[src/rtl/time_set_ctrl.sv]
// Set-time controller: debounced mode/inc buttons drive a RUN/SET_HR/SET_MIN/SET_SEC/LOAD FSM
// that edits a BCD shadow time and offers it to the clock counter over a valid/ready load port.
module time_set_ctrl #(
  parameter int DEBOUNCE_CYCLES = 1_000_000,
  parameter int REPEAT_CYCLES   = 12_500_000
) (
  input  logic       clk,
  input  logic       rst,
  input  logic       btn_mode,
  input  logic       btn_inc,
  input  logic [3:0] cur_hr2,
  input  logic [3:0] cur_hr1,
  input  logic [3:0] cur_min2,
  input  logic [3:0] cur_min1,
  input  logic [3:0] cur_sec2,
  input  logic [3:0] cur_sec1,
  output logic [3:0] set_hr2,
  output logic [3:0] set_hr1,
  output logic [3:0] set_min2,
  output logic [3:0] set_min1,
  output logic [3:0] set_sec2,
  output logic [3:0] set_sec1,
  output logic       load_valid,
  input  logic       load_ready,
  output logic       set_active,
  output logic [2:0] field_sel
);

  localparam int DB_W = $clog2(DEBOUNCE_CYCLES + 1);
  localparam int RP_W = $clog2(REPEAT_CYCLES + 1);
  localparam logic [DB_W-1:0] DB_LAST = DB_W'(DEBOUNCE_CYCLES - 1);
  localparam logic [RP_W-1:0] RP_LAST = RP_W'(REPEAT_CYCLES - 1);

  typedef enum logic [2:0] {RUN, SET_HR, SET_MIN, SET_SEC, LOAD} state_t;

  // Bit 0 is the mode button, bit 1 the inc button; active-low, so 1 means released.
  logic [1:0]      btn_raw;
  logic [1:0]      sync1_q, sync2_q;
  logic [1:0]      lvl_q, lvl_d;
  logic [1:0]      press_q, press_d;
  logic [DB_W-1:0] db_cnt_q [2];
  logic [DB_W-1:0] db_cnt_d [2];
  logic [RP_W-1:0] rpt_cnt_q, rpt_cnt_d;
  logic            rpt_ev, mode_ev, inc_ev;

  state_t          state_q, state_d;
  logic            load_valid_q, load_valid_d;
  logic            set_active_q, set_active_d;
  logic [2:0]      field_sel_q, field_sel_d;
  logic [3:0]      dig_q [6];
  logic [3:0]      dig_d [6];

  function automatic logic [7:0] bcd_inc_hr(input logic [3:0] t, input logic [3:0] u);
    if (t > 4'd2 || u > 4'd9 || (t == 4'd2 && u >= 4'd3)) return 8'h00;
    else if (u == 4'd9) return {t + 4'd1, 4'd0};
    else return {t, u + 4'd1};
  endfunction

  function automatic logic [7:0] bcd_inc_60(input logic [3:0] t, input logic [3:0] u);
    if (t > 4'd5 || u > 4'd9 || (t == 4'd5 && u == 4'd9)) return 8'h00;
    else if (u == 4'd9) return {t + 4'd1, 4'd0};
    else return {t, u + 4'd1};
  endfunction

  assign btn_raw = {btn_inc, btn_mode};

  // A counter only runs while the synchronised level disagrees with the accepted level,
  // so any bounce back to the accepted level restarts it.
  always_comb begin
    lvl_d   = lvl_q;
    press_d = 2'b00;
    for (int i = 0; i < 2; i++) begin
      db_cnt_d[i] = '0;
      if (sync2_q[i] != lvl_q[i]) begin
        if (db_cnt_q[i] == DB_LAST) begin
          lvl_d[i]   = sync2_q[i];
          press_d[i] = ~sync2_q[i];
        end else begin
          db_cnt_d[i] = db_cnt_q[i] + DB_W'(1);
        end
      end
    end
  end

  assign rpt_ev  = ~lvl_q[1] & ~press_q[1] & (rpt_cnt_q == RP_LAST);
  assign mode_ev = press_q[0];
  assign inc_ev  = (press_q[1] | rpt_ev) & ~mode_ev;

  always_comb begin
    rpt_cnt_d = '0;
    if (~lvl_q[1] && !press_q[1] && !rpt_ev) rpt_cnt_d = rpt_cnt_q + RP_W'(1);
  end

  always_ff @(posedge clk or negedge rst) begin
    if (!rst) begin
      sync1_q   <= 2'b11;
      sync2_q   <= 2'b11;
      lvl_q     <= 2'b11;
      press_q   <= 2'b00;
      rpt_cnt_q <= '0;
      for (int i = 0; i < 2; i++) db_cnt_q[i] <= '0;
    end else begin
      sync1_q   <= btn_raw;
      sync2_q   <= sync1_q;
      lvl_q     <= lvl_d;
      press_q   <= press_d;
      rpt_cnt_q <= rpt_cnt_d;
      for (int i = 0; i < 2; i++) db_cnt_q[i] <= db_cnt_d[i];
    end
  end

  always_ff @(posedge clk or negedge rst) begin
    if (!rst) begin
      state_q      <= RUN;
      load_valid_q <= 1'b0;
      set_active_q <= 1'b0;
      field_sel_q  <= 3'b000;
    end else begin
      state_q      <= state_d;
      load_valid_q <= load_valid_d;
      set_active_q <= set_active_d;
      field_sel_q  <= field_sel_d;
    end
  end

  always_comb begin
    state_d = state_q;
    unique case (state_q)
      RUN:     if (mode_ev) state_d = SET_HR;
      SET_HR:  if (mode_ev) state_d = SET_MIN;
      SET_MIN: if (mode_ev) state_d = SET_SEC;
      SET_SEC: if (mode_ev) state_d = LOAD;
      LOAD:    if (load_valid_q && load_ready) state_d = RUN;
      default: state_d = RUN;
    endcase
  end

  // Flags are registered from the next state so they move on the same edge as the state.
  always_comb begin
    set_active_d = (state_d != RUN);
    load_valid_d = (state_d == LOAD);
    unique case (state_d)
      SET_HR:  field_sel_d = 3'b100;
      SET_MIN: field_sel_d = 3'b010;
      SET_SEC: field_sel_d = 3'b001;
      default: field_sel_d = 3'b000;
    endcase
  end

  always_comb begin
    for (int i = 0; i < 6; i++) dig_d[i] = dig_q[i];
    unique case (state_q)
      RUN: if (mode_ev) begin
        dig_d[0] = cur_hr2;
        dig_d[1] = cur_hr1;
        dig_d[2] = cur_min2;
        dig_d[3] = cur_min1;
        dig_d[4] = cur_sec2;
        dig_d[5] = cur_sec1;
      end
      SET_HR:  if (inc_ev) {dig_d[0], dig_d[1]} = bcd_inc_hr(dig_q[0], dig_q[1]);
      SET_MIN: if (inc_ev) {dig_d[2], dig_d[3]} = bcd_inc_60(dig_q[2], dig_q[3]);
      SET_SEC: if (inc_ev) {dig_d[4], dig_d[5]} = bcd_inc_60(dig_q[4], dig_q[5]);
      default: ;
    endcase
  end

  always_ff @(posedge clk or negedge rst) begin
    if (!rst) begin
      for (int i = 0; i < 6; i++) dig_q[i] <= 4'd0;
    end else begin
      for (int i = 0; i < 6; i++) dig_q[i] <= dig_d[i];
    end
  end

  assign set_hr2    = dig_q[0];
  assign set_hr1    = dig_q[1];
  assign set_min2   = dig_q[2];
  assign set_min1   = dig_q[3];
  assign set_sec2   = dig_q[4];
  assign set_sec1   = dig_q[5];
  assign load_valid = load_valid_q;
  assign set_active = set_active_q;
  assign field_sel  = field_sel_q;

endmodule

[config.mk]
export PLATFORM = asap7
export DESIGN_NAME = time_set_ctrl
export DESIGN_NICKNAME = d
export VERILOG_FILES = /design/src/rtl/time_set_ctrl.sv
export SDC_FILE = /design/constraint.sdc
export NUM_CORES = 1
export LEC_CHECK = 0
export ABC_AREA = 0
export BUFFER_PORTS_ARGS = -buffer_cell BUFx4_ASAP7_75t_R
export CAP_MARGIN = 20
export CORE_MARGIN = 3
export CORE_UTILIZATION = 55
export CORNER = BC
export DETAILED_ROUTE_END_ITERATION = 7
export PLACE_DENSITY = 0.84
export SETUP_SLACK_MARGIN = 5.0
export SYNTH_ARGS = -nofsm -noshare
export SYNTH_HDL_FRONTEND = slang
export SYNTH_SLANG_ARGS = --single-unit
[constraint.sdc]
# times in ps, capacitances in fF
create_clock -name clk -period 370 [get_ports clk]
set_clock_uncertainty 15 [all_clocks]
set_input_delay 55.5 -clock clk [delete_from_list [all_inputs] [get_ports clk]]
set_output_delay 55.5 -clock clk [all_outputs]
set_load 5 [all_outputs]
=== Word-level counts from Yosys, hierarchy flattened ===
Cells that the tools add are included.

* Memory bits (read-only): 0
* Memory bits (writable): 0
* Word-level logic and storage cells: 125
* Register bits: 104
* Memories: 0
* Input bits: 29
* Latch bits: 0
* Output and inout port bits: 29

* Mux-type cells: 29
* Add/sub/neg operators: 9
* Equality and inequality tests: 26
* Bitwise operators: 9
* Shifts and indexed selects: 0
* Reductions and logical operators: 27
* $lt $le $gt $ge: 7
* Multipliers: 0
* Div/mod/pow operators: 0

{| class="wikitable"
|+ Operator list
! kind !! number
|-
| $mux W20 || 4
|-
| $mux W8 || 9
|-
| $mux W24 || 2
|-
| $pmux W8 S2 || 3
|-
| $add A20 B1 Y20 const B || 2
|-
| $eq A20 B20 Y1 const B || 2
|-
| $add A24 B1 Y24 const B || 1
|-
| $add A4 B1 Y4 const B || 6
|-
| $eq A24 B24 Y1 const B || 1
|-
| $mux W3 || 5
|-
| $pmux W3 S5 || 1
|-
| $eq A3 B2 Y1 const B || 4
|-
| $eq A4 B4 Y1 const B || 3
|-
| $gt A4 B4 Y1 const B || 3
|-
| $reduce_and A4 Y1 || 3
|-
| $ne A3 B3 Y1 const B || 3
|-
| $pmux W3 S3 || 1
|-
| $reduce_and A3 Y1 || 3
|-
| $eq A4 B3 Y1 const B || 2
|-
| $gt A4 B3 Y1 const B || 2
|-
| $ne A2 B2 Y1 const B || 4
|-
| $eq A3 B1 Y1 const B || 2
|-
| $eq A3 B3 Y1 const B || 2
|-
| $logic_and A1 B1 Y1 || 6
|-
| 14 further kinds || 33
|}

=== Depth between registers and ports, before layout ===
Gate-level depths: netlist of run 1.

* Word-level depth: 7
* Gate-level depth with buffers: 8
* Depth with buffers taken out: 6

=== Worst setup path after synthesis of run 1 ===
Ideal clock, no wire load.

* Path type: reg2reg
* Start: reg rpt_cnt_q[0]
* End: reg rpt_cnt_q[23]
* Path buffers: 1
* Data required time: 340.4 ps
* Stages on the path, launching flop included: 8
* Period minus slack after synthesis: 282.2 ps
* Setup slack: 87.8 ps
* Setup time: 14.6 ps
* Arrival: 252.6 ps
* Cells stage by stage: DFFASRHQNx1 -> OR5x1 -> BUFx3 -> OR4x2 -> OR5x2 -> OR3x2 -> XOR2x2 -> AND2x2

* Word-level cells in the longest chain between the ends: 5
* Elaborated cells between the ends (all ways): 6
* Those cells by class: add/sub: 1; eq/ne: 1; mux: 1; bitwise: 1; reduce/logical: 2

{| class="wikitable"
|+ Ends and longest elaborated chain
! item !! RTL line !! text
|-
| start: declaration || 43 || <nowiki>logic [RP_W-1:0] rpt_cnt_q, rpt_cnt_d;</nowiki>
|-
| start signal: assignment || 107 || <nowiki>rpt_cnt_q <= rpt_cnt_d;</nowiki>
|-
| parallel branches: the longest is 4 deep, another holds $add A24 B1 Y24 || -- ||
|-
| $mux W24 * || 91 || <nowiki>if (~lvl_q[1] && !press_q[1] && !rpt_ev) rpt_cnt_d = rpt_cnt_q + RP_W'(1);</nowiki>
|-
| net rpt_cnt_d[23] || 43 ||
|}

Mark *: on every way through the listed nets, which the timed path passes.
A chain may end at the register's enable or synchronous reset.

=== Worst setup path in the final report of run 1 ===
Same ends and word-level chain as after synthesis.

==> results of run 1 <==
synthesized netlist by cell type, drive strengths merged:
| cell | instances | area, um^2 |
|---|---|---|
| AND5 | 4 | 0.467 |
| AO22 | 9 | 1.18 |
| AND4 | 13 | 1.33 |
| OA211 | 5 | 0.583 |
| TIEHI | 1 | 0.0437 |
| AND3 | 60 | 5.26 |
| AOI21 | 7 | 0.816 |
| OR3 | 40 | 3.69 |
| OR2 | 21 | 1.95 |
| OA21 | 20 | 2.04 |
| OA31 | 2 | 0.437 |
| NOR2 | 12 | 1.05 |
| AO32 | 8 | 0.933 |
| OAI22 | 1 | 0.146 |
| NOR3 | 1 | 0.160 |
| AO211 | 1 | 0.233 |
| DFFASRHQN | 103 | 39.0 |
| INV | 58 | 2.54 |
| AOI22 | 3 | 0.437 |
| OAI21 | 11 | 1.28 |
| BUF | 15 | 1.12 |
| XOR2 | 12 | 1.92 |
| OR5 | 9 | 1.06 |
| XNOR2 | 3 | 0.481 |
| NAND2 | 53 | 4.64 |
| OR4 | 26 | 2.68 |
| AO21 | 19 | 1.66 |
| AND2 | 33 | 2.89 |
cell families after synthesis:
logic type	after synthesis	share of synthesized area (%)
XOR/XNOR	15	3.00
AO/OA/AOI/OAI	86	12.2
flip-flops	103	48.8
other	1	0.0546
buffers and inverters	73	4.57
AND/OR/NAND/NOR	272	31.4
critical path, stage by stage, from the launching register on:
cell	delay (ps)
DFFASRHQNx1	57
OR5x1	53
OR4x2	43
OR5x2	50
OR3x2	28
XOR2x2	24
AND2x2	14
worst min-delay path by stage:
stage / cells past startpoint / from / slack (ps) / to
finish: 1 / rst / -0.2 / set_sec1[3]$_DFFE_PN0P_
global route: 2 / btn_mode / 0.2 / sync1_q[0]$_DFF_PN1_
CTS: 2 / btn_inc / 2 / sync1_q[1]$_DFF_PN1_
detailed placement: 1 / sync1_q[1]$_DFF_PN1_ / 17 / sync2_q[1]$_DFF_PN1_
global placement: 1 / sync1_q[1]$_DFF_PN1_ / 17 / sync2_q[1]$_DFF_PN1_
floorplan: 0 / rst / 15 / lvl_q[0]$_DFFE_PN1P_
metal layers:
layer / global-route usage [%] / up-vias
M1: - / 2133
M2: 13.7 / 3140
M3: 10.7 / 348
M4: 1.20 / 39
M5: 1.84 / 0
M6: 0 / 0
M7: 0 / -
power groups by stage:
| stage | logic [W] | registers [W] | clock network, W |
|---|---|---|---|
| after floorplan | 0.0000227 | 0.000258 | 0 |
| after global placement | 0.0000425 | 0.000258 | 0 |
| after detailed placement | 0.0000428 | 0.000258 | 0 |
| after CTS | 0.0000435 | 0.000250 | 0.000267 |
| after global routing | 0.0000466 | 0.000250 | 0.000279 |
| final | 0.0000438 | 0.000250 | 0.000264 |
registers in the layout, summed over array words and instances, names as in the netlist, 3 cells and up:
name	count
rpt_cnt_q	24
set_sec1	4
set_hr2	4
set_hr1	4
field_sel	3
set_sec2	4
set_min1	4
db_cnt_q	40
set_min2	4
cell type report:
cell class / instances / area share, %
sequential: 103 / 41.5
clock inverter: 3 / 0.588
tap: 86 / 2.66
tie: 103 / 4.78
multi-input combinational: 373 / 39.7
inverter: 58 / 2.69
clock buffer: 13 / 1.73
timing repair buffer: 60 / 6.43
metrics by stage:
| step | instances | total power, W | hold WS (ps) |
|---|---|---|---|
| finish | 799 | 0.000558 | -0.248 |
| global route | 799 | 0.000576 | 0.162 |
| CTS | 799 | 0.000560 | 1.91 |
| detailed placement | 781 | 0.000301 | 17.2 |
| global placement | 781 | 0.000300 | 17.2 |
| floorplan | 652 | 0.000280 | 14.7 |
what timing repair did:
item                                   4_1_cts  5_1_grt
setup buffers                                0        0
hold buffers                                 2        0
setup endpoints to repair                    0        0
endpoints found under the hold margin        2        0
==> impl_metrics.tcl, run 1 <==
set metrics [dict create \
    outcome "finished with violations" \
    violations "hold timing" \
    rsz0062_at_grt "false" \
    place_ws_ps 76.4 \
    hold_viol 1 \
    r2r_cells 6 \
    first_iter_violations 129 \
    post_dp_cell_area_um2 91.8 \
    dieArea_um2 326 \
    io_buffers 57 \
    r2r_slack_ps 73 \
    pwr-share-clk_pct 47.4 \
    netSwitchingPower_w 0.000175 \
    wl_m4_um 128 \
    routabilityCongestion 0.550 \
    vias_per_cell 7.08 \
    switching_share_pct 31.4 \
    end_kind "flop" \
    areaGrowthSynthToFinish_pct 17.6 \
    regArea_um2 39.0 \
    ant_nets 0 \
    wl_m2_um 618 \
    critPathMaxFanout 8 \
    period_needed_ps 297 \
    relSlewSlack_pct 35.9 \
    hold_slack_ps -0.248 \
    nets 737 \
    crit_end "rpt_cnt_q[23]$_DFF_PN0_" \
    slew_violations 0 \
    setup_viol 0 \
    route.detailed.drc 0 \
    via_count 5660 \
    h-tree-depth 3 \
    peakVddDrop_uv 3920 \
    core_area_um2 140 \
    powerDensity_nw_per_um2 5920 \
    cts_buffers 9 \
    min_path_type "input pin to asynchronous set/reset pin" \
    critical_path_required_ps 395 \
    comb_power_share_pct 7.9 \
    wl_per_cell_um 1.91 \
    synth_area_um2 80.1 \
    cp-startpoint "rpt_cnt_q[0]$_DFF_PN0_" \
    multi_input_area_um2 37.3 \
    ioPinCount 58 \
    n_antenna_cell 0 \
    dr_wl_m3_um 732 \
    clkTransAtPathRegs_ps 23 \
    die_y_um 18.1 \
    cts_tree "built" \
    dp_hpwl_um 1160 \
    routed.top_layer "M5" \
    most-common-layout-cells "103 x DFFASRHQNx1, 103 x TIEHIx1, 66 x BUFx4, 59 x AND3x1, 58 x INVx1" \
    synth_area_per_cell_um2 0.146 \
    crit_type "flop to flop" \
    first_pass_iters 4 \
    r2r_end "rpt_cnt_q[23]$_DFF_PN0_" \
    clk_path_buf_depth 2 \
    critical_path.startpoint_type "flop" \
    rows 43 \
    stdcell_area_um2 94.2 \
    layout-drive-gt1-share_pct 25.5 \
    worst_slack_ps 73.1 \
    ys_types 35 \
    seq_area_frac_synth_pct 48.8 \
    ys_ff_latch 103 \
    fin_crit_sh_pct 80.2 \
    syn-instance-count 550 \
    wl_um 1530 \
    fill_cells 690 \
    clk-insertion-delay-late_ps 52 \
    p_int_w 0.000382 \
    track_usage_pct 5.63 \
    cts_repair_resize_count 0 \
    start_util_pct 57.3 \
    cts_root_buf "BUFx4" \
    grt_pass1_wl_um 2480 \
    timing.rr.start "rpt_cnt_q[0]$_DFF_PN0_" \
    p_seq_share_pct 44.8 \
    cts.sinks 103 \
    final_core_util_pct 67.4 \
    synth_warnings 1 \
    maxCapViolations 0 \
    crit_arrival_ps 322 \
    fmax_ghz 3.37 \
    fin_tns_setup_ps 0 \
    grt-ovfl-total 0 \
    grt_pass1_vias 5139 \
    power.leakage_nw 48.2 \
    grt_max_degree 76 \
    die_x_um 18.1 \
    tightest_slew_ps 205 \
]
No activity file was read; power rests on OpenSTA's default activity.
==> run 2, diff against run 1 <==
--- a/config.mk
+++ b/config.mk
@@ -9,10 +9,10 @@
 export BUFFER_PORTS_ARGS = -buffer_cell BUFx4_ASAP7_75t_R
 export CAP_MARGIN = 20
 export CORE_MARGIN = 3
-export CORE_UTILIZATION = 55
+export CORE_UTILIZATION = 54
 export CORNER = BC
 export DETAILED_ROUTE_END_ITERATION = 7
-export PLACE_DENSITY = 0.84
+export PLACE_DENSITY = 0.86
 export SETUP_SLACK_MARGIN = 5.0
 export SYNTH_ARGS = -nofsm -noshare
 export SYNTH_HDL_FRONTEND = slang
==> constraint.sdc (replaced) <==
# times in ps, capacitances in fF
create_clock -name clk -period 240 [get_ports clk]
set_clock_uncertainty 15 [all_clocks]
set_input_delay 36 -clock clk [delete_from_list [all_inputs] [get_ports clk]]
set_output_delay 36 -clock clk [all_outputs]
set_load 5 [all_outputs]
==> run 2 against run 1 <==
Critical path depth is the same; register-to-register slack lost 93 ps; first-iteration DRC count shrank 12%; count of clock-buffer cells in the layout shrank 2; global-route usage grew 0.87 points; sequential cell count is the same; the run ends with setup timing unresolved; critical endpoint unchanged; sequential share of layout area shrank 4.2 points.
==> impl_metrics.tcl, run 2 (synthesis gave the netlist of run 1 again) <==
set metrics [dict create \
    crit_type "flop to flop" \
    cts_tree "built" \
    die_y_um 18.2 \
    power.leakage_nw 63.5 \
    clk_path_buf_depth 2 \
    cts_buffers 9 \
    rows 44 \
    clkTransAtPathRegs_ps 24 \
    stdcell_area_um2 105 \
    outcome "finished with violations" \
    cts.sinks 103 \
    tightest_slew_ps 92.3 \
    worst_slack_ps -19.6 \
    most-common-layout-cells "103 x DFFASRHQNx1, 103 x TIEHIx1, 89 x BUFx3, 66 x BUFx4, 59 x AND3x1" \
    die_x_um 18.2 \
    fill_cells 636 \
    critical_path.startpoint_type "flop" \
    maxCapViolations 0 \
    stdcell_count 922 \
    io_buffers 57 \
    end_kind "flop" \
    timing.rr.start "rpt_cnt_q[1]$_DFF_PN0_" \
    largest_register_ffs 40 \
    worstHoldStart "cur_min2[0]" \
    ioPinCount 58 \
    violations "setup timing" \
    hold_viol 0 \
    grt_pass1_vias 5901 \
    nets 858 \
    critical_path_required_ps 263 \
    wl_m2_um 640 \
    setup_viol 44 \
    powerDensity_nw_per_um2 7980 \
    peakVddDrop_uv 3130 \
    grt_max_degree 25 \
    route.detailed.drc 0 \
    relSlewSlack_pct 71.1 \
    routabilityCongestion 0.586 \
    wl_m4_um 184 \
    grt_pass1_wl_um 2850 \
    hold_path_depth 4 \
    dp_hpwl_um 1310 \
    h-tree-depth 3 \
    largest_register "db_cnt_q" \
    r2r_end "rpt_cnt_q[23]$_DFF_PN0_" \
    via_count 6340 \
    grt-ovfl-total 0 \
    wl_um 1820 \
    first_pass_iters 4 \
    hold_slack_ps 4.08 \
    track_usage_pct 6.49 \
    min_path_type "input pin to flop" \
    areaGrowthSynthToFinish_pct 30.8 \
    period_needed_ps 260 \
    core_area_um2 144 \
    dr_wl_m3_um 944 \
    start_util_pct 55.5 \
    dieArea_um2 330 \
    rsz0062_at_grt "true" \
    slew_violations 0 \
    cts_root_buf "BUFx4" \
    largest_registers "db_cnt_q (40), rpt_cnt_q (24)" \
    r2r_slack_ps -20 \
    r2r_cells 6 \
    place_ws_ps -13.2 \
    fmax_ghz 3.85 \
    vias_per_cell 6.88 \
    n_antenna_cell 0 \
    post_dp_cell_area_um2 98.6 \
    dp.cells 855 \
    fin_crit_sh_pct 108 \
    critPathMaxFanout 5 \
    hold_end "set_min2[0]$_DFFE_PN0P_" \
    ant_nets 0 \
    power_w 0.000835 \
    wl_per_cell_um 1.97 \
    first_iter_violations 113 \
    crit_arrival_ps 283 \
    layout-drive-gt1-share_pct 37.2 \
    clk-insertion-delay-late_ps 51 \
]
[run 2: repair_timing]
action                     4_1_cts  5_1_grt
hold endpoints to repair        50        2
setup endpoints to repair       40       48
pin swaps                       33       22
resized for setup                6        1
setup buffers                   11       12
gates cloned                     1        2
hold buffers                    26        2
[run 2: power breakdown]
group	internal, W	leakage (nW)	switching [W]
registers	0.000380	10.6	0.00000272
clock network	0.000142	1.33	0.000223
logic	0.0000400	51.5	0.0000476
total	0.000562	63.5	0.000273
[run 2: cell type report]
| type | instances | area (um^2) | area share (%) |
|---|---|---|---|
| inverters | 58 | 2.54 | 2.42 |
| flip-flops and latches | 103 | 39.0 | 37.3 |
| multi-input cells | 376 | 38.1 | 36.4 |
| clock inverters | 5 | 0.452 | 0.432 |
| repair buffers | 178 | 16.2 | 15.5 |
| well taps | 88 | 2.57 | 2.45 |
| tie cells | 103 | 4.51 | 4.30 |
| clock buffers | 11 | 1.27 | 1.21 |
[run 2: worst max path at each step]
stage / start / to / slack (ps) / cells after the start
finish: rpt_cnt_q[1]$_DFF_PN0_ / rpt_cnt_q[23]$_DFF_PN0_ / -20 / 6
global route: rpt_cnt_q[0]$_DFF_PN0_ / rpt_cnt_q[23]$_DFF_PN0_ / -21 / 6
floorplan: rpt_cnt_q[1]$_DFF_PN0_ / rpt_cnt_q[23]$_DFF_PN0_ / -36 / 7
detailed placement: rpt_cnt_q[4]$_DFF_PN0_ / rpt_cnt_q[23]$_DFF_PN0_ / -13 / 6
CTS: rpt_cnt_q[4]$_DFF_PN0_ / rpt_cnt_q[23]$_DFF_PN0_ / -16 / 6
global placement: rpt_cnt_q[4]$_DFF_PN0_ / rpt_cnt_q[23]$_DFF_PN0_ / -11 / 6
[run 2: per-layer routing]
layer,part of all wire [%],GRT usage (%)
M3,52,13.8
M2,35,14.4
M5,2.7,1.87
M4,10,1.34
M7,0,0
M6,0,0
[run 2: through the flow]
stage / utilization [%] / TNS [ps]
after floorplan: - / -396
after global placement: 68.3 / -22.8
after detailed placement: 68.3 / -48.7
after CTS: 71.6 / -82.9
after global routing: 72.6 / -319
final: 72.6 / -252
[run 2: worst max-delay path, stage by stage, from the launching register on]
cell and delay, ps:
DFFASRHQNx1 46, OR5x1 41, OR4x2 34, OR5x2 42, OR3x2 29, XOR2x2 24, AND2x2 14
==> run 3, diff against run 2 <==
--- a/config.mk
+++ b/config.mk
@@ -8,8 +8,10 @@
 export ABC_AREA = 0
 export BUFFER_PORTS_ARGS = -buffer_cell BUFx4_ASAP7_75t_R
 export CAP_MARGIN = 20
+export CELL_PAD_IN_SITES_DETAIL_PLACEMENT = 0
+export CELL_PAD_IN_SITES_GLOBAL_PLACEMENT = 1
 export CORE_MARGIN = 3
-export CORE_UTILIZATION = 54
+export CORE_UTILIZATION = 44
 export CORNER = BC
 export DETAILED_ROUTE_END_ITERATION = 7
 export PLACE_DENSITY = 0.86
==> run 3 against run 2 <==
The flow still finishes with violations (setup timing); count of clock-buffer cells in the layout rose by 3; hold slack lost 1.2 ps; wire length shrank 8.2%; setup slack improved by 0.24 ps; register-to-register slack barely moved; largest power group unchanged.
==> impl_metrics.tcl, run 3 (synthesis gave the netlist of run 1 again) <==
set metrics [dict create \
    outcome "finished with violations" \
    violations "setup timing" \
    core_area_um2 178 \
    hold_viol 0 \
    critPathMaxFanout 5 \
    dieArea_um2 380 \
    ioPinCount 58 \
    rsz0062_at_grt "true" \
    most-common-layout-cells "103 x DFFASRHQNx1, 103 x TIEHIx1, 82 x BUFx3, 66 x BUFx4, 59 x AND3x1" \
    tightest_slew_ps 89.2 \
    wl_per_cell_um 1.81 \
    start_util_pct 45.0 \
    nets 849 \
    setup_viol 24 \
    largest_register_ffs 40 \
    dr_wl_m3_um 819 \
    wl_um 1670 \
    comb_power_share_pct 10.1 \
    dp_hpwl_um 1260 \
    track_usage_pct 5.28 \
    critical_path_required_ps 262 \
    timing.rr.start "rpt_cnt_q[4]$_DFF_PN0_" \
    max_stage_delay_ps 45 \
    period_needed_ps 259 \
    maxCapViolations 0 \
    clk-insertion-delay-late_ps 49 \
    grt_pass1_vias 5720 \
    n_antenna_cell 0 \
    slew_violations 0 \
    layout-drive-gt1-share_pct 36.7 \
    vias_per_cell 6.65 \
    die_x_um 19.5 \
    via_count 6139 \
    fin_crit_sh_pct 108 \
    grt_max_degree 49 \
    rows 49 \
    peakVddDrop_uv 3810 \
    post_dp_cell_area_um2 99.0 \
    h-tree-depth 3 \
    cp_slowest_cell "DFFASRHQNx1" \
    first_iter_violations 124 \
    ant_nets 0 \
    routabilityCongestion 0.553 \
    crit_arrival_ps 281 \
    wl_m2_um 681 \
    end_kind "flop" \
    clkTransAtPathRegs_ps 21 \
    p_int_w 0.000585 \
    io_buffers 57 \
    die_y_um 19.5 \
    route.detailed.drc 0 \
    largest_registers "db_cnt_q (40), rpt_cnt_q (24)" \
    wl_m4_um 121 \
    grt-ovfl-total 0 \
    cts_buffers 9 \
    cp-startpoint "rpt_cnt_q[4]$_DFF_PN0_" \
    cts_root_buf "BUFx4" \
    min_path_type "input pin to flop" \
    worstHoldStart "cur_sec1[3]" \
    fmax_ghz 3.86 \
    power.leakage_nw 62.7 \
    powerDensity_nw_per_um2 8050 \
    first_pass_iters 3 \
    hold_slack_ps 2.93 \
    worst_slack_ps -19.3 \
    p_seq_share_pct 45.5 \
    relSlewSlack_pct 72.1 \
    cts.sinks 103 \
    cp_cell_sequence "OR5x1, OR4x2, OR5x2, OR3x2, XOR2x2, AND2x2" \
    crit_type "flop to flop" \
    netSwitchingPower_w 0.000257 \
    stdcell_area_um2 104 \
    pwr-share-clk_pct 44.4 \
    switching_share_pct 30.5 \
    clk_path_buf_depth 2 \
    critical_path.startpoint_type "flop" \
    grt_pass1_wl_um 2740 \
    largest_register "db_cnt_q" \
    areaGrowthSynthToFinish_pct 30.4 \
    cts_tree "built" \
]
[run 3: changes by cell type in the layout (fill, tap and decap cells not counted), moves of 2 or more]
| cell | previous run | this run |
|---|---|---|
| BUFx12 | 0 | 2 |
| BUFx8 | 2 | 0 |
| INVx5 | 3 | 0 |
| BUFx2 | 28 | 30 |
| BUFx3 | 89 | 82 |
| AND2x2 | 34 | 32 |
[run 3: metrics by stage]
stage          worst slack (ps)  total power (W)  TNS (ps)  utilization [%]  instances
2_1_floorplan             -36.2         0.000432      -396                -        652
3_3_place_gp              -14.8         0.000469     -51.7             55.6        865
3_5_place_dp              -17.9         0.000469     -87.9             55.6        865
4_1_cts                   -18.7         0.000845      -168             58.3        916
5_1_grt                   -23.6         0.000868      -321             58.7        923
6_report                  -19.3         0.000841      -153             58.7        923
[run 3: power by group through the flow]
stage	clock network, W	logic (W)	registers, W
after global routing	0.000395	0.0000901	0.000383
after detailed placement	0	0.0000738	0.000395
final	0.000373	0.0000852	0.000383
after floorplan	0	0.0000349	0.000397
after global placement	0	0.0000732	0.000395
after CTS	0.000378	0.0000841	0.000383
[run 3: worst max-delay path, delay by kind of cell, from the launching register on]
family | cells | cell delay (ps)
simple gates | 5 | 162
flops | 1 | 45
xor+xnor | 1 | 24
[run 3: path summary, 6_finish.rpt]
check	to	slack, ps	cells past startpoint
setup / recovery	rpt_cnt_q[23]$_DFF_PN0_	-19	6
hold / removal	set_sec1[3]$_DFFE_PN0P_	3	4
setup reg to reg	rpt_cnt_q[23]$_DFF_PN0_	-19	6
hold reg to reg	sync2_q[1]$_DFF_PN1_	17	1
max in group asynchronous	db_cnt_q[38]$_DFF_PN0_	141	5
min in group asynchronous	sync1_q[0]$_DFF_PN1_	9	4
[run 3: final cells by class]
| type | count | area (um^2) |
|---|---|---|
| clock buffer | 14 | 1.60 |
| clock inverter | 2 | 0.146 |
| fill | 920 | 73.4 |
| inverter | 58 | 2.55 |
| multi-input combinational | 374 | 38.1 |
| sequential | 103 | 39.0 |
| tap | 98 | 2.86 |
| tie | 103 | 4.51 |
| timing repair buffer | 171 | 15.7 |
[run 3: metal layers]
metal  part of all wire, %  GRT usage [%]
M2                      41           12.6
M3                      49           10.5
M4                     7.2           1.03
M5                     2.8           1.51
M6                       0              0
M7                       0              0
[run 3: timing repair]
item                                    in CTS  in global routing
endpoints found under the hold margin       46                  2
hold buffers                                25                  2
setup buffers                                9                  7
gates resized for setup                      6                  4
endpoints found under the setup margin      44                 45
pin swaps                                   20                 27
gates cloned                                 1                  0
